===== src/rtl/tracker_pkg.sv =====
// Shared direction codes, FSM state type and end-stop check for the tracker direction controller.
package tracker_pkg;

  localparam logic [1:0] DIR_STOP = 2'b00;
  localparam logic [1:0] DIR_CW   = 2'b01;
  localparam logic [1:0] DIR_CCW  = 2'b10;

  typedef enum logic [1:0] {
    ACQ    = 2'd0,
    DECIDE = 2'd1,
    MOVE   = 2'd2,
    SETTLE = 2'd3
  } trkState_e;

  // CW is allowed only below the upper end-stop, CCW only above the lower one.
  function automatic logic limitOk(input logic [1:0]  dir,
                                   input logic [31:0] pulseWidth,
                                   input logic [31:0] minPw,
                                   input logic [31:0] maxPw);
    logic ok;
    ok = 1'b1;
    if (dir == DIR_CW) begin
      ok = (pulseWidth < maxPw);
    end else if (dir == DIR_CCW) begin
      ok = (pulseWidth > minPw);
    end
    return ok;
  endfunction

endpackage


===== src/rtl/pair_averager.sv =====
// Accumulates 2^AVG_LOG2 sample pairs; done_o strobes combinationally on the completing sample.
module pair_averager
  import tracker_pkg::*;
#(
  parameter int ADC_W    = 12,
  parameter int AVG_LOG2 = 3
) (
  input  logic             clk_i,
  input  logic             rst_n_i,
  input  logic             clear_i,
  input  logic             valid_i,
  input  logic [ADC_W-1:0] a_i,
  input  logic [ADC_W-1:0] b_i,
  output logic [ADC_W-1:0] avgA_o,
  output logic [ADC_W-1:0] avgB_o,
  output logic             done_o
);

  localparam int          SUM_W     = ADC_W + AVG_LOG2;
  localparam logic [31:0] LAST_PAIR = 32'((1 << AVG_LOG2) - 1);

  logic [SUM_W-1:0] sumA_q, sumA_d;
  logic [SUM_W-1:0] sumB_q, sumB_d;
  logic [31:0]      pairCnt_q, pairCnt_d;

  // Clear wins over a coincident sample so no partial sum survives a decision.
  always_comb begin
    sumA_d    = sumA_q;
    sumB_d    = sumB_q;
    pairCnt_d = pairCnt_q;
    if (clear_i) begin
      sumA_d    = '0;
      sumB_d    = '0;
      pairCnt_d = '0;
    end else if (valid_i) begin
      sumA_d    = sumA_q + {{AVG_LOG2{1'b0}}, a_i};
      sumB_d    = sumB_q + {{AVG_LOG2{1'b0}}, b_i};
      pairCnt_d = pairCnt_q + 32'd1;
    end
  end

  always_ff @(posedge clk_i or negedge rst_n_i) begin
    if (!rst_n_i) begin
      sumA_q    <= '0;
      sumB_q    <= '0;
      pairCnt_q <= '0;
    end else begin
      sumA_q    <= sumA_d;
      sumB_q    <= sumB_d;
      pairCnt_q <= pairCnt_d;
    end
  end

  assign done_o = valid_i && !clear_i && (pairCnt_q == LAST_PAIR);
  assign avgA_o = sumA_q[SUM_W-1:AVG_LOG2];
  assign avgB_o = sumB_q[SUM_W-1:AVG_LOG2];

endmodule


===== src/rtl/tracker_dir_ctrl.sv =====
// Light-sensor tracker: averages ADC pairs, decides with hysteresis, drives timed DIR bursts.
// Optional manual jog path enabled by defining TRK_MANUAL_OVERRIDE_EN.
module tracker_dir_ctrl
  import tracker_pkg::*;
#(
  parameter int ADC_W      = 12,
  parameter int AVG_LOG2   = 3,
  parameter int HYST       = 64,
  parameter int MOVE_CYC   = 200000,
  parameter int SETTLE_CYC = 100000,
  parameter int MIN_PW     = 500,
  parameter int MAX_PW     = 2500
) (
  input  logic             clk_i,
  input  logic             rst_n_i,
  input  logic [ADC_W-1:0] adc_a_i,
  input  logic [ADC_W-1:0] adc_b_i,
  input  logic             adc_valid_i,
  input  logic [31:0]      pulse_width_i,
`ifdef TRK_MANUAL_OVERRIDE_EN
  input  logic             man_mode_i,
  input  logic             man_cw_i,
  input  logic             man_ccw_i,
`endif
  output logic [1:0]       dir_o,
  output logic             en_o,
  output logic [1:0]       state_o
);

  localparam logic [31:0] MOVE_LAST   = 32'(MOVE_CYC - 1);
  localparam logic [31:0] SETTLE_LAST = 32'(SETTLE_CYC - 1);
  localparam logic [31:0] MIN_PW_L    = 32'(MIN_PW);
  localparam logic [31:0] MAX_PW_L    = 32'(MAX_PW);

  trkState_e         state_q, state_d;
  logic [1:0]        dir_q, dir_d;
  logic              en_q, en_d;
  logic [31:0]       timer_q, timer_d;

  logic              avgValid, avgClear, avgDone;
  logic [ADC_W-1:0]  avgA, avgB;
  logic signed [ADC_W:0] diff;
  logic [1:0]        reqDir;
  logic              manMode;
  logic [1:0]        manDir;

`ifdef TRK_MANUAL_OVERRIDE_EN
  assign manMode = man_mode_i;
  always_comb begin
    manDir = DIR_STOP;
    if (man_cw_i && !man_ccw_i) begin
      manDir = DIR_CW;
    end else if (man_ccw_i && !man_cw_i) begin
      manDir = DIR_CCW;
    end
  end
`else
  assign manMode = 1'b0;
  assign manDir  = DIR_STOP;
`endif

  assign avgValid = adc_valid_i && (state_q == ACQ) && !manMode;
  assign avgClear = (state_q == DECIDE) || manMode;

  pair_averager #(
    .ADC_W    (ADC_W),
    .AVG_LOG2 (AVG_LOG2)
  ) u_avg (
    .clk_i   (clk_i),
    .rst_n_i (rst_n_i),
    .clear_i (avgClear),
    .valid_i (avgValid),
    .a_i     (adc_a_i),
    .b_i     (adc_b_i),
    .avgA_o  (avgA),
    .avgB_o  (avgB),
    .done_o  (avgDone)
  );

  // Dead band is inclusive: a difference of exactly +/-HYST does not move.
  assign diff = $signed({1'b0, avgA}) - $signed({1'b0, avgB});

  always_comb begin
    reqDir = DIR_STOP;
    if (int'(diff) > HYST) begin
      reqDir = DIR_CW;
    end else if (int'(diff) < -HYST) begin
      reqDir = DIR_CCW;
    end
  end

  // EN only ever rises; the PWM block reloads its widths on an EN fall.
  always_comb begin
    state_d = state_q;
    dir_d   = dir_q;
    en_d    = en_q;
    timer_d = timer_q;
    if (manMode) begin
      state_d = ACQ;
      en_d    = 1'b1;
      timer_d = '0;
      dir_d   = limitOk(manDir, pulse_width_i, MIN_PW_L, MAX_PW_L) ? manDir : DIR_STOP;
    end else begin
      case (state_q)
        ACQ: begin
          dir_d = DIR_STOP;
          if (avgDone) begin
            state_d = DECIDE;
          end
        end
        DECIDE: begin
          en_d    = 1'b1;
          timer_d = '0;
          if ((reqDir != DIR_STOP) && limitOk(reqDir, pulse_width_i, MIN_PW_L, MAX_PW_L)) begin
            state_d = MOVE;
            dir_d   = reqDir;
          end else begin
            state_d = ACQ;
            dir_d   = DIR_STOP;
          end
        end
        MOVE: begin
          if (!limitOk(dir_q, pulse_width_i, MIN_PW_L, MAX_PW_L) || (timer_q == MOVE_LAST)) begin
            state_d = SETTLE;
            dir_d   = DIR_STOP;
            timer_d = '0;
          end else begin
            timer_d = timer_q + 32'd1;
          end
        end
        SETTLE: begin
          dir_d = DIR_STOP;
          if (timer_q == SETTLE_LAST) begin
            state_d = ACQ;
            timer_d = '0;
          end else begin
            timer_d = timer_q + 32'd1;
          end
        end
        default: begin
          state_d = ACQ;
          dir_d   = DIR_STOP;
          timer_d = '0;
        end
      endcase
    end
  end

  always_ff @(posedge clk_i or negedge rst_n_i) begin
    if (!rst_n_i) begin
      state_q <= ACQ;
      dir_q   <= DIR_STOP;
      en_q    <= 1'b0;
      timer_q <= '0;
    end else begin
      state_q <= state_d;
      dir_q   <= dir_d;
      en_q    <= en_d;
      timer_q <= timer_d;
    end
  end

  assign dir_o   = dir_q;
  assign en_o    = en_q;
  assign state_o = state_q;

endmodule


===== config.mk =====
export PLATFORM = ihp-sg13g2
export DESIGN_NAME = tracker_dir_ctrl
export DESIGN_NICKNAME = d
export VERILOG_FILES = /design/src/rtl/tracker_pkg.sv /design/src/rtl/pair_averager.sv /design/src/rtl/tracker_dir_ctrl.sv
export SDC_FILE = /design/constraint.sdc
export NUM_CORES = 1
export LEC_CHECK = 0
export BUFFER_PORTS_ARGS = -buffer_cell sg13g2_buf_2
export CAP_MARGIN = 20
export CORE_MARGIN = 24
export CORE_UTILIZATION = 65
export DETAILED_ROUTE_END_ITERATION = 8
export GPL_TIMING_DRIVEN = 0
export PLACE_DENSITY = 0.92
export SYNTH_ARGS = -nofsm -noshare
export SYNTH_HDL_FRONTEND = slang
export SYNTH_SLANG_ARGS = --single-unit

===== constraint.sdc =====
create_clock -name clk_i -period 5.11 [get_ports clk_i]
set_input_delay 0 -clock clk_i [delete_from_list [all_inputs] [get_ports clk_i]]
set_output_delay 0 -clock clk_i [all_outputs]
set_load 0.01 [all_outputs]

===== ihp-sg13g2_excerpts/config.mk =====
# Some lines of ihp-sg13g2/config.mk
# The design's config.mk overrides what is set with ?=.
export DONT_USE_CELLS += \
sg13g2_lgcp_1 \
sg13g2_sighold \
sg13g2_slgcp_1 \
sg13g2_dfrbp_2
export CORE_MARGIN ?= 17.5
export PLACE_DENSITY ?= 0.65
export MIN_ROUTING_LAYER    ?= Metal2
export MAX_ROUTING_LAYER    ?= Metal5

===== ihp-sg13g2_excerpts/tech.lef =====
# Some lines of ihp-sg13g2/lef/sg13g2_tech.lef
LAYER Metal1
  TYPE ROUTING ;
  DIRECTION HORIZONTAL ;
  PITCH 0.42 ;
  WIDTH 0.16 ;
END Metal1
LAYER Metal2
  TYPE ROUTING ;
  DIRECTION VERTICAL ;
  PITCH 0.48 ;
  WIDTH 0.20 ;
END Metal2
LAYER Metal3
  TYPE ROUTING ;
  DIRECTION HORIZONTAL ;
  PITCH 0.42 ;
  WIDTH 0.20 ;
END Metal3
LAYER Metal4
  TYPE ROUTING ;
  DIRECTION VERTICAL ;
  PITCH 0.48 ;
  WIDTH 0.20 ;
END Metal4
LAYER Metal5
  TYPE ROUTING ;
  DIRECTION HORIZONTAL ;
  PITCH 0.42 ;
  WIDTH 0.20 ;
END Metal5
# Some lines of ihp-sg13g2/lef/sg13g2_stdcell.lef
SITE CoreSite
  CLASS CORE ;
  SIZE 0.48 BY 3.78 ;
END CoreSite

===== ihp-sg13g2_excerpts/setRC.tcl =====
# Some lines of ihp-sg13g2/setRC.tcl
# Resistance in kohm and capacitance in pF, per um of wire. Final timing uses extracted values instead.
set_layer_rc -layer Metal2 -resistance 2.53519E-03 -capacitance 1.69121E-04
set_layer_rc -layer Metal3 -resistance 1.54329E-03 -capacitance 1.82832E-04
set_layer_rc -layer Metal4 -resistance 6.31424E-04 -capacitance 1.66454E-04
set_layer_rc -layer Metal5 -resistance 6.84051E-04 -capacitance 8.57431E-05
set_wire_rc -signal -resistance 2.07259E-03 -capacitance 1.73072E-04
set_wire_rc -clock -resistance 2.48603E-03 -capacitance 1.44812E-04

===== ihp-sg13g2_excerpts/cells.lib =====
/* Parts of the Liberty data used for synthesis and timing (excerpt, values as in the source).
   Cells: for some kinds of gate, the type with the most total area after synthesis of the first
   run. It also covers part of the worst setup path after layout of the first run. Some of that
   path's arcs have their delay table, with only the index points near the path's slews and loads.
   Of an arc's conditions, only those that set its delay on the path are kept. Further tables are
   examples, with their first few index points only. Other cells, attributes and tables are omitted.
   */
/* ihp-sg13g2/lib/sg13g2_stdcell_typ_1p20V_25C.lib */
library (sg13g2_stdcell_typ_1p20V_25C) {
  delay_model : table_lookup;
  capacitive_load_unit (1,pf);
  leakage_power_unit : "1pW";
  time_unit : "1ns";
  voltage_unit : "1V";
  nom_temperature : 25;
  nom_voltage : 1.2;
  operating_conditions (sg13g2_stdcell_typ_1p20V_25C) {
    process : 1;
    temperature : 25;
    voltage : 1.2;
  }
  power_lut_template (POWER_7x7ds1) {
    variable_1 : input_transition_time;
    variable_2 : total_output_net_capacitance;
  }
  lu_table_template (TIMING_DELAY_7x7ds1) {
    variable_1 : input_net_transition;
    variable_2 : total_output_net_capacitance;
  }
  power_lut_template (passive_POWER_7x1ds1) {
    variable_1 : input_transition_time;
  }
  cell (sg13g2_a221oi_1) {
    area : 14.5152;
    pin (Y) {
      direction : "output";
      function : "!((A1*A2)+(B1*B2)+C1)";
      timing () {
        related_pin : "A2";
        timing_sense : negative_unate;
        timing_type : combinational;
        when : "(A1 * B1 * !B2 * !C1)";
        cell_rise (TIMING_DELAY_7x7ds1) {
          index_1 ("0.0186, 0.0966");
          index_2 ("0.001, 0.0234, 0.039");
          values ( \
            "0.118621, 0.318279, 0.455509", \
            "0.148888, 0.349803, 0.48724" \
          );
        }
      }
    }
    pin (A1) {
      direction : "input";
      capacitance : 0.00296655;
    }
    pin (A2) {
      direction : "input";
      capacitance : 0.00300247;
    }
    pin (B1) {
      direction : "input";
      capacitance : 0.00292453;
    }
    pin (B2) {
      direction : "input";
      capacitance : 0.00302059;
    }
    pin (C1) {
      direction : "input";
      capacitance : 0.0028559;
    }
  }
  cell (sg13g2_buf_1) {
    area : 7.2576;
    pin (X) {
      direction : "output";
      function : "A";
      timing () {
        related_pin : "A";
        timing_sense : positive_unate;
        timing_type : combinational;
        cell_rise (TIMING_DELAY_7x7ds1) {
          index_1 ("0.0186, 0.0966");
          index_2 ("0.001, 0.0234, 0.039, 0.0648");
          values ( \
            "0.0497009, 0.115315, 0.158891, 0.230819", \
            "0.0829743, 0.149228, 0.192875, 0.26469" \
          );
        }
      }
    }
    pin (A) {
      direction : "input";
      capacitance : 0.00226339;
    }
  }
  cell (sg13g2_dfrbpq_1) {
    area : 48.9888;
    cell_leakage_power : 510.516;
    pin (Q) {
      direction : "output";
      function : "IQ";
      timing () {
        related_pin : "CLK";
        timing_sense : non_unate;
        timing_type : rising_edge;
        cell_rise (TIMING_DELAY_7x7ds1) {
          index_1 ("0.0186, 0.0966");
          index_2 ("0.001, 0.0234");
          values ( \
            "0.156312, 0.221556", \
            "0.193883, 0.259702" \
          );
        }
      }
    }
    pin (CLK) {
      direction : "input";
      capacitance : 0.00276968;
      internal_power () {
        rise_power (passive_POWER_7x1ds1) {
          index_1 ("0.0186, 0.0966, 0.174");
          values ( \
            "0.0110468, 0.0106605, 0.0106869" \
          );
        }
      }
    }
    pin (D) {
      direction : "input";
      capacitance : 0.00141962;
    }
    pin (RESET_B) {
      direction : "input";
      capacitance : 0.00508666;
    }
    ff (IQ,IQN) {
      clear : "RESET_B'";
      clocked_on : "CLK";
      next_state : "D";
    }
  }
  cell (sg13g2_mux2_1) {
    area : 18.144;
    pin (X) {
      direction : "output";
      function : "(!S*A0)+(S*A1)";
      timing () {
        related_pin : "S";
        timing_sense : negative_unate;
        timing_type : combinational;
        when : "(A0 * !A1)";
        cell_fall (TIMING_DELAY_7x7ds1) {
          index_1 ("0.3294, 0.6408");
          index_2 ("0.001, 0.0234");
          values ( \
            "0.223782, 0.289763", \
            "0.268417, 0.334422" \
          );
        }
      }
    }
    pin (A0) {
      direction : "input";
      capacitance : 0.00278055;
    }
    pin (A1) {
      direction : "input";
      capacitance : 0.00288461;
    }
    pin (S) {
      direction : "input";
      capacitance : 0.00505031;
    }
  }
  cell (sg13g2_nand2_1) {
    area : 7.2576;
    cell_leakage_power : 81.2456;
    pin (Y) {
      direction : "output";
      function : "!(A*B)";
    }
    pin (A) {
      direction : "input";
      capacitance : 0.00288593;
    }
    pin (B) {
      direction : "input";
      capacitance : 0.00297812;
    }
  }
  cell (sg13g2_o21ai_1) {
    area : 9.072;
    cell_leakage_power : 126.64;
    pin (Y) {
      direction : "output";
      function : "!((A1+A2)*B1)";
      timing () {
        related_pin : "A2";
        timing_sense : negative_unate;
        timing_type : combinational;
        cell_rise (TIMING_DELAY_7x7ds1) {
          index_1 ("0.0186, 0.0966");
          index_2 ("0.001, 0.0234");
          values ( \
            "0.0584838, 0.216364", \
            "0.0878974, 0.251992" \
          );
        }
      }
      internal_power () {
        related_pin : "B1";
        rise_power (POWER_7x7ds1) {
          index_1 ("0.0186, 0.0966");
          index_2 ("0.001, 0.0234, 0.039");
          values ( \
            "0.00172614, 0.00224959, 0.00224182", \
            "0.00156982, 0.00200902, 0.00204874" \
          );
        }
      }
    }
    pin (A1) {
      direction : "input";
      capacitance : 0.00337155;
    }
    pin (A2) {
      direction : "input";
      capacitance : 0.0033406;
    }
    pin (B1) {
      direction : "input";
      capacitance : 0.00320963;
    }
  }
}

* Word-level counts from Yosys, hierarchy flattened *
Cells that the tools add are included.
W data, S select, Z words.

storage, ports and cells
  input port bits = 59
  word-level logic and storage cells = 67
  flip-flop bits (word level) = 99
  output and inout bits = 5

cells by class
  equal/unequal tests = 13
  $add $sub $neg = 5
  reduce and logical (&&, ||, !) cells = 13
  order comparisons = 4
  multiplexer cells = 25

operators with widths
  kind                     count
  $mux W32                 4
  $pmux W32 S3             1
  $add A32 B1 Y32 const B  2
  $mux W15                 4
  $eq A32 B17 Y1 const B   1
  $eq A32 B18 Y1 const B   1
  $eq A32 B3 Y1 const B    1
  $gt A32 B9 Y1 const B    1
  $lt A32 B12 Y1 const B   1
  $add A15 B12 Y15         2
  $mux W2                  8
  $gt A13 B8 Y1 const B    1
  $lt A13 B7 Y1 const B    1
  $sub A12 B12 Y13         1
  $eq A2 B2 Y1 const B     4
  $pmux W2 S4              1
  $eq A2 B1 Y1 const B     3
  $mux W1                  6
  $ne A2 B2 Y1 const B     3
  $pmux W2 S3              1
  $logic_and A1 B1 Y1      4
  $reduce_bool A2 Y1       2
  $reduce_and A3 Y1        1
  $reduce_bool A3 Y1       1
  4 further kinds          5

* Depth between registers and ports, before layout *
Gate-level depths: netlist of the first run.

  depth after elaboration = 11
  depth in mapped cells = 13
  mapped depth without buffers = 11

* Hierarchy *
From an unflattened synthesis of the first run, not the netlist that was laid out.

second synthesis, totals
  cells, all modules = 882
  area, all modules = 12,422.9 um^2

modules (own cells, without submodules)
  module            cells an instance  times used  area an instance (um^2)  sequential area each (um^2)
  pair_averager     478                1           7,034.4                  3,037.3
  tracker_dir_ctrl  404                1           5,388.5                  1,812.6

* Worst setup path after synthesis of the first run *
OpenSTA, ideal clock, no wires.

  path kind = reg2reg
  start = register timer_q[2]
  end = register timer_q[20]
  cell stages (with the launch flop) = 13
  path buffers = 1
  library setup time = 120 ps
  clock period less this slack = 1,887 ps
  data required time = 4,990 ps
  slack = 3,223 ps
  arrival = 1,767 ps
  path through = dfrbpq_1 and2_2 nand4_1 nor2_2 and4_2 and4_2 and3_1 buf_8 nand4_1 nor2_2 nand3_1 xor2_1 nor2_2

between the ends
  cells in the longest elaborated chain, start to end = 4
  elaborated cells on any way between the ends = 7
  classes of those cells = add/sub (1); eq/ne (2); mux (3); reduce/logical (1)

ends and longest elaborated chain
  what                                                                     line                     RTL
  start: declaration                                                       tracker_dir_ctrl.sv:38   logic [31:0] timer_q, timer_d;
  start signal: assignment                                                 tracker_dir_ctrl.sv:159  timer_q <= timer_d;
  parallel branches: the longest is 3 deep, another holds $add A32 B1 Y32  --
  $pmux W32 S3 (*)                                                         tracker_dir_ctrl.sv:104  case (state_q)

Every way passes the cells marked *.
A chain may end at the register's enable or synchronous reset.

* Worst setup path after layout of the first run *
  start = register u_avg.sumA_q[4]
  end = register state_q[1], in the netlist state_o[1]

between the ends
  cells in the longest elaborated chain, start to end = 11
  elaborated cells on any way between the ends = 14
  classes of those cells = add/sub (1); order compare (2); eq/ne (2); mux (7); reduce/logical (2)

ends and longest elaborated chain
  what                      line                     RTL
  start: declaration        pair_averager.sv:22      logic [SUM_W-1:0] sumA_q, sumA_d;
  start signal: assignment  pair_averager.sv:48      sumA_q <= sumA_d;
  $sub A12 B12 Y13 (*)      tracker_dir_ctrl.sv:81   assign diff = $signed({1'b0, avgA}) - $signed({1'b0, avgB});
  $lt A13 B7 Y1             tracker_dir_ctrl.sv:87   end else if (int'(diff) < -HYST) begin
  $mux W2                   tracker_dir_ctrl.sv:87
  $mux W2 (*)               tracker_dir_ctrl.sv:85   if (int'(diff) > HYST) begin
  $eq A2 B2 Y1              tracker_pkg.sv:24        end else if (dir == DIR_CCW) begin
  $mux W1                   tracker_pkg.sv:24
  $mux W1                   tracker_pkg.sv:22        if (dir == DIR_CW) begin
  $mux W1                   tracker_dir_ctrl.sv:104
  $logic_and A1 B1 Y1 (*)   tracker_dir_ctrl.sv:114  if ((reqDir != DIR_STOP) && limitOk(reqDir, pulse_width_i, MIN_PW_L, MAX_PW_L)) begin
  $mux W2 (*)               tracker_dir_ctrl.sv:114
  $pmux W2 S4 (*)           tracker_dir_ctrl.sv:104
  end signal: assignment    tracker_dir_ctrl.sv:156  state_q <= state_d;
  end: declaration          tracker_dir_ctrl.sv:35   trkState_e state_q, state_d;

Mark *: on every way between the ends. The rest lies on a longest branch, timed or not. The select of a mux whose other input is x is not followed.

* Use of the excerpt's cells after synthesis of the first run *
instances and area
  cell              count  area (um^2)
  dfrbpq_1          99     4,849.9
  o21ai_1           94     852.8
  nand2_1           102    740.3
  buf_1             42     304.8
  a221oi_1          14     203.2
  mux2_1            5      90.7
  other types (28)  472    4,746.2
  all cells         828    11,787.9

* Slew, load and delay along the final worst setup path of the first run *
Extracted parasitics: loads include the wires, and delays are computed at the effective capacitance, not at the whole load.

start of the path
  path kind = reg2reg
  clock arrival at the launching flip-flop = 0.3430 ns

arcs
  cell      arc       edge in and out  input wire delay (ns)  input transition (ns)  load capacitance (pF)  cell delay (ns)  arrival at the output (ns)
  dfrbpq_1  CLK to Q  rise to rise     0.0000                 0.0395                 0.0090                 0.1896           0.5326
  buf_1     A to X    rise to rise     0.0000                 0.0461                 0.0172                 0.1090           0.6417
  buf_1     A to X    rise to rise     0.0001                 0.0780                 0.0372                 0.1796           0.8214
  a21oi_1   A1 to Y   rise to fall     0.0004                 0.1570                 0.0050                 0.1050           0.9268
  o21ai_1   A1 to Y   fall to rise     0.0000                 0.0711                 0.0234                 0.2450           1.1718
  a221oi_1  A1 to Y   rise to fall     0.0006                 0.2557                 0.0093                 0.1802           1.3526
  or3_1     A to X    fall to fall     0.0002                 0.1374                 0.0138                 0.2133           1.5660
  a221oi_1  A2 to Y   fall to rise     0.0001                 0.0671                 0.0237                 0.3399           1.9060
  mux2_1    S to X    rise to fall     0.0006                 0.3487                 0.0080                 0.2471           2.1536
  a221oi_1  A2 to Y   fall to rise     0.0001                 0.0481                 0.0060                 0.1750           2.3287
  a21oi_1   A2 to Y   rise to fall     0.0001                 0.1454                 0.0041                 0.1000           2.4288
  o21ai_1   A2 to Y   fall to rise     0.0000                 0.0576                 0.0087                 0.1287           2.5576
  nand3_1   C to Y    rise to fall     0.0001                 0.1209                 0.0027                 0.0992           2.6568

end of the path
  arrival = 2.6569 ns
  data required time = 5.3218 ns
  slack = 2.6650 ns

==> impl_metrics.csv, run 1 <==
group,metric,value,unit
outcome,status,"complete, but fails checks",
outcome,violations,"fanout limit",
setup_path,rr_endpoint,"state_o[1]$_DFFE_PN0P_",
power_and_ir_drop,p_leak,333,nW
final_layout,fin_util,77.6,%
clock_network,post_cts_resized,0,
sta,drv_fanout,1,
power_and_ir_drop,pwr-share-comb,33.2,%
final_layout,multi_input_area,6280,sq um
setup_path,crit_top_cell,"a221oi_1",
floorplan,die_h,183,um
clock_network,clkTransAtPathRegs,40,ps
clock_network,ctsHoldBuffers,19,
floorplan,die-area,33400,sq um
power_and_ir_drop,switchingPower,759,uW
detailed_routing,avgViaCountPerCell,6.85,
yosys,synth_fp_nets,887,
power_and_ir_drop,vdd_drop_max,2.76,mV
setup_path,path_max_fanout,8,
final_layout,fin_cells,979,
sta,slew_headroom,86.1,%
clock_network,cts_sinks,99,
final_layout,final_area,13400,sq um
final_layout,fillers,703,
placement,hpwl,19900,um
power_and_ir_drop,power,2.55,mW
floorplan,die_x,183,um
yosys,yosys-top-cells-area,"dfrbpq_1 41%, o21ai_1 7.2%, nand2_1 6.3%",
floorplan,rows,34,
clock_network,clock_path_buffers,2,
final_layout,fin_nets,1027,
sta,period_needed,2450,ps
sta,setup_viol,0,
clock_network,clock_latency,340,ps
detailed_routing,vias,6710,
global_route,grt_usage,10.8,%
yosys,ys_types,34,
sta,hold_viol,0,
hold_path,hold_end,"u_avg.sumA_q[5]$_DFFE_PN0P_",
clock_network,cts_tree,"built",
clock_network,postCtsSetupBuffers,0,
placement,placed_area,12600,sq um
floorplan,core-area,17300,sq um
final_layout,syn_to_final_growth,13.7,%
global_route,antenna_found_initial,0,
floorplan,io_pins,64,
detailed_routing,wl,26200,um
hold_path,hold_start,"adc_a_i[5]",
job,drv_cap,0,
yosys,syn_inst,828,
global_route,grt_pass1_vias,6409,
sta,skew,6.18,ps
global_route,overflow,0,
placement,io_buffers,59,
final_layout,n_antenna_cell,0,
yosys,synth_top_area_share,41.1,%
setup_path,r2r_slack,2660,ps
clock_network,cts_buffers,17,
sta,drv_slew,0,
setup_path,r2r.worst_path.cells,12,
setup_path,end_kind,"register",
setup_path,critPathLaunchType,"register",
hold_path,hold_class,"input port to register",
detailed_routing,drt-initial-drc-count,754,
final_layout,drive_above_1_share,10.4,%
clock_network,cts_max_level,4,
power_and_ir_drop,swShare,29.7,%
yosys,seq_area_frac_synth,41.1,%
setup_path,path_cells,"buf_1 -> buf_1 -> a21oi_1 -> o21ai_1 -> a221oi_1 -> or3_1 -> a221oi_1 -> mux2_1 -> a221oi_1 -> a21oi_1 -> o21ai_1 -> nand3_1",
setup_path,worst_ep_required_time,5320,ps
hold_path,whs_path_depth,4,
detailed_routing,first_pass_iters,4,
yosys,yosysWarnings,1,
detailed_routing,drc,0,
sta,rsz0062_at_grt,"false",
global_route,grt_max_degree,17,
setup_path,max_stage_delay,340,ps
floorplan,taps,0,
yosys,synth_top_area_cell,"dfrbpq_1",
power_and_ir_drop,seq_power_share,49.3,%
detailed_routing,final_antenna_net_count,0,
setup_path,critPathKind,"register to register",
clock_network,cts_root_buf,"buf_4",
yosys,syn_avg_cell_area,14.2,sq um
power_and_ir_drop,power_frac_clock,17.6,%
global_route,grt_first_pass_wirelength,42300,um
yosys,syn-cell-area,11800,sq um
sta,fin_crit_sh,47.8,%
floorplan,initial_core_util,68.2,%
yosys,ys_ff_latch,99,
power_and_ir_drop,p_int,1.80,mW
sta,setup-tns-final,0,ps
final_layout,seq_area,4850,sq um
setup_path,critPathArrivalTime,2660,ps
setup_path,r2r_start,"u_avg.sumA_q[4]$_DFFE_PN0P_",
setup_path,critPathLaunch,"u_avg.sumA_q[4]$_DFFE_PN0P_",
setup_path,crit_slowest_cell,"a221oi_1",
sta,tightest_slew,349,ps
sta,fmax,409,MHz
placement,place_congestion,0.583,
power_and_ir_drop,p_per_area,191,nW/um^2
placement,dp.cells,930,
detailed_routing,wl_per_cell,26.8,um
==> state kept, by name, summed over array words and instances (netlist names) <==
| name | flops |
|---|---|
| state_o | 2 |
| timer_q | 32 |
| u_avg.sumA_q | 15 |
| dir_o | 2 |
| u_avg.sumB_q | 15 |
| u_avg.pairCnt_q | 32 |
| en_o | 1 |
==> cell type report <==
| type | instances | share of cell area (%) |
|---|---|---|
| multi-input cells | 635 | 46.8 |
| flip-flops and latches | 99 | 36.2 |
| repair buffers | 121 | 8.63 |
| plain buffers | 57 | 3.44 |
| clock buffers | 17 | 2.92 |
| inverters | 37 | 1.50 |
| clock inverters | 13 | 0.528 |
==> critical path, delay by kind of cell, from the launching register on <==
| kind | cells | cell delay [ps] |
|---|---|---|
| AOI/OAI and AO/OA | 7 | 1270 |
| muxes | 1 | 250 |
| and+or+nand+nor | 2 | 310 |
| DFF | 1 | 190 |
| buffers and inverters | 2 | 290 |
==> worst max path at each step <==
stage | endpoint | slack [ps]
after floorplan | timer_q[20]$_DFFE_PN0P_ | 3220
after global placement | state_o[1]$_DFFE_PN0P_ | 2930
after detailed placement | timer_q[20]$_DFFE_PN0P_ | 2700
after CTS | timer_q[20]$_DFFE_PN0P_ | 2690
after global routing | timer_q[20]$_DFFE_PN0P_ | 2510
final | state_o[1]$_DFFE_PN0P_ | 2660
==> cell families (layout without fill, tap and decap cells) <==
kind of cell,after synthesis,count (layout),synth area share (%)
AOI/OAI and AO/OA,174,174,14.7
xor gates and xnor gates,77,77,9.48
buffers and inverters,94,245,5.62
DFF,99,99,41.1
muxes,5,5,0.770
and+or+nand+nor,379,379,28.3
==> placed cells by master (no fill, tap or decap), drive strengths merged <==
| master | n |
|---|---|
| and4 | 8 |
| nor3 | 24 |
| dfrbpq | 99 |
| a221oi | 14 |
| a22oi | 8 |
| dlygate4sd3 | 19 |
| xnor2 | 35 |
| nand2 | 102 |
| nor4 | 26 |
| and2 | 18 |
| or4 | 3 |
| or2 | 13 |
| nand2b | 18 |
| nor2b | 8 |
| a21oi | 42 |
| nand3b | 2 |
| nand3 | 26 |
| and3 | 4 |
| a21o | 16 |
| nand4 | 18 |
| buf | 176 |
| xor2 | 42 |
| or3 | 13 |
| o21ai | 94 |
| nor2 | 96 |
| mux2 | 5 |
| inv | 50 |
==> power groups by stage <==
stage	clock [mW]	combinational [mW]	sequential (mW)
final	0.449	0.847	1.26
after global routing	0.479	0.936	1.27
after CTS	0.451	0.823	1.26
after detailed placement	0	0.806	1.27
after global placement	0	0.734	1.27
after floorplan	0	0.617	1.25
==> per-layer routing <==
metal	up-vias	part of all wire (%)	GRT usage (%)	wire (um)
Metal1	3201	-	-	-
Metal2	3071	50	28.5	13100
Metal3	432	41	15.3	10800
Metal4	6	8.9	0.842	2320
Metal5	-	0.11	0	29
==> per-stage QoR <==
step | setup WS [ps] | hold WS [ps]
after global placement | 2930 | 198
after floorplan | 3220 | 97.0
after detailed placement | 2700 | 197
final | 2660 | 25.7
after CTS | 2690 | 5.40
after global routing | 2510 | 17.5
==> synthesized netlist by cell type <==
master / count
or2_1: 13
dfrbpq_1: 99
or4_1: 3
nor3_1: 23
nor3_2: 1
nor2b_1: 8
and4_2: 2
nand2b_1: 18
mux2_1: 5
buf_8: 1
and3_1: 4
nand3_1: 26
and2_2: 1
nor4_1: 24
nor2_2: 5
a21oi_1: 42
xnor2_1: 35
buf_1: 42
and2_1: 17
a221oi_1: 14
nand2_1: 102
nand4_1: 18
buf_4: 1
or3_1: 13
nor2_1: 91
buf_2: 13
xor2_1: 42
inv_1: 37
nand3b_1: 2
and4_1: 6
a22oi_1: 8
a21o_1: 16
o21ai_1: 94
nor4_2: 2
Note: power is estimated with default switching activity, not from simulation.
==> run 2: changes to the inputs <==
--- a/config.mk
+++ b/config.mk
@@ -5,13 +5,14 @@
 export SDC_FILE = /design/constraint.sdc
 export NUM_CORES = 1
 export LEC_CHECK = 0
+export ABC_AREA = 1
 export BUFFER_PORTS_ARGS = -buffer_cell sg13g2_buf_2
 export CAP_MARGIN = 20
 export CORE_MARGIN = 24
-export CORE_UTILIZATION = 65
+export CORE_UTILIZATION = 60
 export DETAILED_ROUTE_END_ITERATION = 8
 export GPL_TIMING_DRIVEN = 0
-export PLACE_DENSITY = 0.92
+export PLACE_DENSITY = 0.87
 export SYNTH_ARGS = -nofsm -noshare
 export SYNTH_HDL_FRONTEND = slang
 export SYNTH_SLANG_ARGS = --single-unit
==> constraint.sdc (replaced) <==
create_clock -name clk_i -period 2.3 [get_ports clk_i]
set_input_delay 0 -clock clk_i [delete_from_list [all_inputs] [get_ports clk_i]]
set_output_delay 0 -clock clk_i [all_outputs]
set_load 0.01 [all_outputs]
==> run 2 against run 1 <==
The flow still finishes with violations (fanout limit); routed wire length fell by 13%; power rose by 120%; count of clock-buffer cells in the layout did not move; design area fell by 5.8%; via count fell by 8.7%; clock power rose by 120%; sequential power rose by 130%; fmax rose by 9.0%; clock skew rose by 1.3 ps; non-clock buffer count fell by 25; die area fell by 0.84%; worst hold slack improved by 13 ps; critical endpoint is now u_avg.pairCnt_q[27]$_DFFE_PN0P_; largest cell class unchanged; largest power group unchanged.
==> impl_metrics.csv, run 2 <==
group,metric,value,unit
sta,fmax,446,MHz
detailed_routing,first_pass_iters,4,
setup_path,critPathArrivalTime,2470,ps
clock_network,cts_tree,"built",
final_layout,fin_nets,1026,
clock_network,clkTransAtPathRegs,40,ps
sta,tightest_slew,328,ps
sta,drv_fanout,1,
yosys,syn-cell-area,10800,sq um
sta,hold_viol,0,
clock_network,clock_latency,340,ps
global_route,use_metal3,13.6,%
clock_network,cts_max_level,4,
placement,place_congestion,0.616,
sta,period_needed,2240,ps
yosys,synthMostInstantiatedCell,"nand2_1",
power_and_ir_drop,vdd_drop_max,8.16,mV
sta,setup-tns-final,0,ps
yosys,ys_ff_latch,99,
final_layout,final_common_cell,"nand2_1",
setup_path,critPathKind,"register to register",
yosys,synth_fp_nets,871,
outcome,violations,"fanout limit",
final_layout,final_area,12600,sq um
job,drv_cap,0,
floorplan,initial_core_util,62.7,%
detailed_routing,drc,0,
yosys,synth_top_area_cell,"dfrbpq_1",
clock_network,cts_buffers,17,
global_route,grt_pass1_vias,5756,
yosys,synth_top_area_share,45.1,%
outcome,status,"complete, but fails checks",
yosys,syn_avg_cell_area,13.2,sq um
setup_path,path_max_fanout,6,
yosys,yosys-top-cells-area,"dfrbpq_1 45%, nand2_1 10%, nor2_1 6.5%",
detailed_routing,drt-initial-drc-count,439,
floorplan,io_pins,64,
final_layout,syn_to_final_growth,17.4,%
final_layout,fin_cells,978,
global_route,grt_first_pass_wirelength,35500,um
clock_network,clock_path_buffers,2,
setup_path,crit_slowest_cell,"nand4_1",
placement,io_buffers,63,
yosys,yosysWarnings,1,
detailed_routing,wl,22700,um
floorplan,die_x,182,um
power_and_ir_drop,p_per_area,439,nW/um^2
setup_path,critPathLaunchType,"register",
yosys,syn_inst,812,
setup_path,end_kind,"register",
yosys,synth_ff_type,"dfrbpq_1",
floorplan,rows,34,
placement,hpwl,17100,um
final_layout,largest_registers,"timer_q x32, u_avg.pairCnt_q x32",
sta,drv_slew,0,
final_layout,final_cell_mix,"143 x nand2_1, 122 x inv_1, 95 x dfrbpq_1",
sta,setup_viol,0,
setup_path,path_cells,"nand2_2 -> nor3_2 -> nand4_1 -> nor3_2 -> nand4_1 -> nor3_2 -> nand4_1 -> nor3_2 -> nand4_1 -> nor3_2 -> nand2_2 -> nor2b_2 -> nor2_2 -> nor2_2",
global_route,grt_max_degree,17,
floorplan,die-area,33100,sq um
global_route,use_metal2,23.3,%
final_layout,drive_above_1_share,12.5,%
clock_network,cts_root_buf,"buf_4",
setup_path,max_stage_delay,240,ps
detailed_routing,wl_per_cell,23.2,um
detailed_routing,avgViaCountPerCell,6.26,
floorplan,taps,0,
global_route,grt_use_metal4,0.323,%
placement,dp.cells,907,
placement,dp_slack,37.7,ps
floorplan,die_h,182,um
yosys,seq_area_frac_synth,45.1,%
detailed_routing,vias,6124,
global_route,overflow,0,
sta,fin_crit_sh,97.6,%
detailed_routing,final_antenna_net_count,0,
sta,rsz0062_at_grt,"true",
sta,holdWs,38.9,ps
clock_network,cts_sinks,99,
power_and_ir_drop,p_leak,355,nW
global_route,grt_busiest_layer,"Metal2",
setup_path,crit_top_cell,"nor3_2",
yosys,ys_types,27,
floorplan,core-area,17100,sq um
yosys,synthTopCellsByCount,"149 x nand2_1, 111 x inv_1, 99 x dfrbpq_1",
global_route,antenna_found_initial,0,
global_route,grt_usage,9.03,%
sta,skew,7.52,ps
final_layout,n_antenna_cell,0,
sta,slew_headroom,86.9,%
placement,placed_area,11600,sq um
sta,fin_ws,56.0,ps
hold_path,hold_class,"input port to register",
setup_path,worst_ep_required_time,2520,ps
[run 2: cell types whose count changed in the layout (fill, tap and decap cells not counted), moves of 12 or more]
cell / delta
nand2_1: +41
inv_1: +72
or2_1: -13
a21o_1: -14
or3_1: -13
a221oi_1: -13
o21ai_1: -17
nor3_1: +19
xnor2_1: -30
nand3_1: +18
buf_1: -20
nor3_2: +12
xor2_1: -27
[run 2: cells by family after synthesis]
family / count (synthesis) / share of synthesized area [%]
AND/OR/NAND/NOR: 441 / 34.8
buffers and inverters: 129 / 6.85
AO/OA/AOI/OAI: 123 / 10.6
flip-flops: 99 / 45.1
XOR/XNOR: 20 / 2.70
[run 2: per-layer routing]
layer   part of all wire, %  wire length, um
Metal2                   51            11500
Metal3                   43             9740
Metal4                  6.5             1480
Metal5                    0                0
[run 2: power by group]
part	switching, mW	internal (mW)
clock network	0.448	0.543
logic	1.10	0.614
registers	0.146	2.70
[run 2: layout make-up]
| cell class | count | area [sq um] |
|---|---|---|
| fillers | 777 | 4520 |
| clock inverters | 13 | 70.8 |
| plain buffers | 17 | 125 |
| inverters | 112 | 619 |
| repair buffers | 136 | 1300 |
| clock buffers | 17 | 392 |
| multi-input cells | 584 | 5260 |
| flip-flops and latches | 99 | 4860 |
[run 2: worst paths after layout]
check                                                    start                               to  slack (ps)  cells after the start
min in group asynchronous                              rst_n_i          timer_q[31]$_DFFE_PN0P_         200                      3
worst min register to register                en_o$_DFFE_PN0P_                 en_o$_DFFE_PN0P_         290                      1
max in group asynchronous                              rst_n_i          timer_q[23]$_DFFE_PN0P_        1520                      5
worst max register to register  u_avg.pairCnt_q[6]$_DFFE_PN0P_  u_avg.pairCnt_q[27]$_DFFE_PN0P_          60                     14
worst max-delay path            u_avg.pairCnt_q[6]$_DFFE_PN0P_  u_avg.pairCnt_q[27]$_DFFE_PN0P_          60                     14
worst min-delay path                                adc_a_i[6]      u_avg.sumA_q[6]$_DFFE_PN0P_          40                      6
[run 2: repair_timing]
action | in CTS | in global routing
setup endpoints to repair | 0 | 20
endpoints found under the hold margin | 21 | 0
hold buffers | 22 | 0
gates resized for setup | 0 | 24
setup buffers | 0 | 19
[run 2: critical path: cells and delay by family (launching register included)]
| family | cells | cell delay (ps) |
|---|---|---|
| and+or+nand+nor | 14 | 1930 |
| DFF | 1 | 220 |
[run 2: per-stage QoR]
step	utilization (%)	total power [mW]
3_3_place_gp	66.1	4.31
5_1_grt	73.6	5.85
2_1_floorplan	-	3.95
3_5_place_dp	67.4	4.47
4_1_cts	72.2	5.49
6_report	73.6	5.55
==> run 3: changes to the inputs <==
--- a/config.mk
+++ b/config.mk
@@ -12,6 +12,7 @@
 export CORE_UTILIZATION = 60
 export DETAILED_ROUTE_END_ITERATION = 8
 export GPL_TIMING_DRIVEN = 0
+export MAX_ROUTING_LAYER = Metal4
 export PLACE_DENSITY = 0.87
 export SYNTH_ARGS = -nofsm -noshare
 export SYNTH_HDL_FRONTEND = slang
==> run 3 against run 2 <==
The flow still finishes with violations (fanout limit); sequential share of layout area fell by 0.072 points; critical endpoint unchanged; largest cell class unchanged; sequential power barely moved; core utilization rose by 0.14 points; setup slack got worse by 56 ps.
==> impl_metrics.csv, run 3 (synthesis gave the netlist of run 2 again) <==
group,metric,value,unit
hold_path,hold_start,"adc_a_i[6]",
setup_path,critPathKind,"register to register",
placement,hpwl,17100,um
clock_network,cts_root_buf,"buf_4",
detailed_routing,vias,6171,
power_and_ir_drop,p_leak,354,nW
final_layout,syn_to_final_growth,17.6,%
setup_path,critPathLaunch,"u_avg.pairCnt_q[8]$_DFFE_PN0P_",
setup_path,path_cells,"inv_2 -> nor3_2 -> nand4_1 -> nor3_2 -> nand4_1 -> nor3_2 -> nand4_1 -> nor3_2 -> nand4_1 -> nor3_2 -> nand2_2 -> nor2b_2 -> nor2_2 -> nor2_2",
floorplan,taps,0,
detailed_routing,final_antenna_net_count,0,
sta,slew_headroom,86.3,%
sta,holdWs,38.9,ps
floorplan,io_pins,64,
job,drv_cap,0,
setup_path,r2r_start,"u_avg.pairCnt_q[8]$_DFFE_PN0P_",
sta,period_needed,2300,ps
setup_path,critPathArrivalTime,2520,ps
floorplan,die-area,33100,sq um
global_route,grt_use_metal4,0.323,%
power_and_ir_drop,vdd_drop_max,8.12,mV
setup_path,worst_ep_required_time,2530,ps
global_route,grt_usage,12.6,%
sta,drv_slew,0,
detailed_routing,drc,0,
detailed_routing,first_pass_iters,5,
placement,io_buffers,63,
detailed_routing,wl_per_cell,23.3,um
power_and_ir_drop,p_per_area,438,nW/um^2
final_layout,fillers,777,
hold_path,hold_class,"input port to register",
setup_path,path_max_fanout,6,
global_route,overflow,0,
final_layout,fin_cells,982,
placement,place_congestion,0.775,
outcome,violations,"fanout limit",
global_route,use_metal2,23.5,%
final_layout,final_common_cell,"nand2_1",
clock_network,clkTransAtPathRegs,40,ps
setup_path,cp.depth,14,
outcome,status,"complete, but fails checks",
setup_path,max_stage_delay,240,ps
setup_path,r2r.worst_path.cells,14,
sta,drv_fanout,1,
floorplan,die_x,182,um
sta,tightest_slew,343,ps
final_layout,final_cell_mix,"143 x nand2_1, 121 x inv_1, 95 x dfrbpq_1",
global_route,antenna_found_initial,0,
sta,skew,9.09,ps
clock_network,cts_tree,"built",
setup_path,crit_buf_inv,1,
detailed_routing,avgViaCountPerCell,6.28,
sta,setup_viol,0,
global_route,grt_first_pass_wirelength,35600,um
sta,hold_viol,0,
final_layout,largest_registers,"timer_q x32, u_avg.pairCnt_q x32",
clock_network,clock_latency,340,ps
final_layout,fin_nets,1030,
clock_network,cts_buffers,17,
setup_path,end_kind,"register",
placement,dp.cells,907,
global_route,use_metal3,13.5,%
setup_path,crit_top_cell,"nor3_2",
setup_path,crit_slowest_cell,"nand4_1",
setup_path,critPathLaunchType,"register",
clock_network,cts_sinks,99,
floorplan,rows,34,
detailed_routing,wl,22900,um
clock_network,clock_path_buffers,2,
sta,fin_crit_sh,100,%
global_route,grt_pass1_vias,5777,
detailed_routing,drt-initial-drc-count,484,
floorplan,initial_core_util,62.7,%
final_layout,n_antenna_cell,0,
global_route,grt_max_degree,17,
clock_network,cts_max_level,4,
sta,fmax,435,MHz
floorplan,die_h,182,um
final_layout,drive_above_1_share,12.5,%
setup_path,cp_top_family,"simple AND/OR/NAND/NOR gates",
hold_path,whs_path_depth,6,
floorplan,core-area,17100,sq um
global_route,grt_busiest_layer,"Metal2",
-- run 3: cell type report --
| cell class | count | area, sq um | share of cell area (%) |
|---|---|---|---|
| inverter | 112 | 617 | 4.88 |
| timing repair buffer | 140 | 1330 | 10.5 |
| buffer | 17 | 125 | 0.989 |
| clock buffer | 17 | 392 | 3.10 |
| sequential | 99 | 4860 | 38.4 |
| multi-input combinational | 584 | 5260 | 41.6 |
| clock inverter | 13 | 70.8 | 0.559 |
-- run 3: repair_timing --
action | 4_1_cts | 5_1_grt
resized for setup | 0 | 24
setup buffers | 0 | 23
hold buffers | 22 | 0
hold endpoints to repair | 21 | 0
endpoints found under the setup margin | 0 | 20
-- run 3: final timing paths --
kind | endpoint | slack [ps]
worst max-delay path | u_avg.pairCnt_q[27]$_DFFE_PN0P_ | 0.5
worst min-delay path | u_avg.sumA_q[6]$_DFFE_PN0P_ | 40
worst max register to register | u_avg.pairCnt_q[27]$_DFFE_PN0P_ | 0.5
worst min register to register | en_o$_DFFE_PN0P_ | 300
max in group asynchronous | timer_q[23]$_DFFE_PN0P_ | 1520
min in group asynchronous | timer_q[31]$_DFFE_PN0P_ | 200
-- run 3: where the power goes --
group	internal [mW]	switching (mW)
Clock	0.543	0.446
Combinational	0.615	1.10
Sequential	2.70	0.147
Total	3.85	1.69
-- run 3: metrics by stage --
step / TNS [ps] / setup slack (ps) / utilization, % / total power [mW] / cell area (sq um)
3_5_place_dp: 0 / 37.7 / 67.4 / 4.47 / 11600
6_report: 0 / 0.451 / 73.8 / 5.55 / 12700
3_3_place_gp: 0 / 143 / 66.1 / 4.31 / 11300
2_1_floorplan: 0 / 435 / - / 3.95 / 10800
4_1_cts: 0 / 21.7 / 72.2 / 5.49 / 12400
5_1_grt: -787 / -148 / 73.8 / 5.85 / 12700
-- run 3: worst min-delay path, stage by stage --
cell	delay (ps)
buf_2	60
nand2_1	40
nand2_1	70
a21oi_1	50
nand3b_1	80
o21ai_1	40
-- run 3: layer usage --
metal	vias up	routed length, um	share of wire, %
Metal5	-	0	0
Metal4	0	1640	7.2
Metal3	307	9670	42
Metal2	2766	11600	51
Metal1	3098	-	-
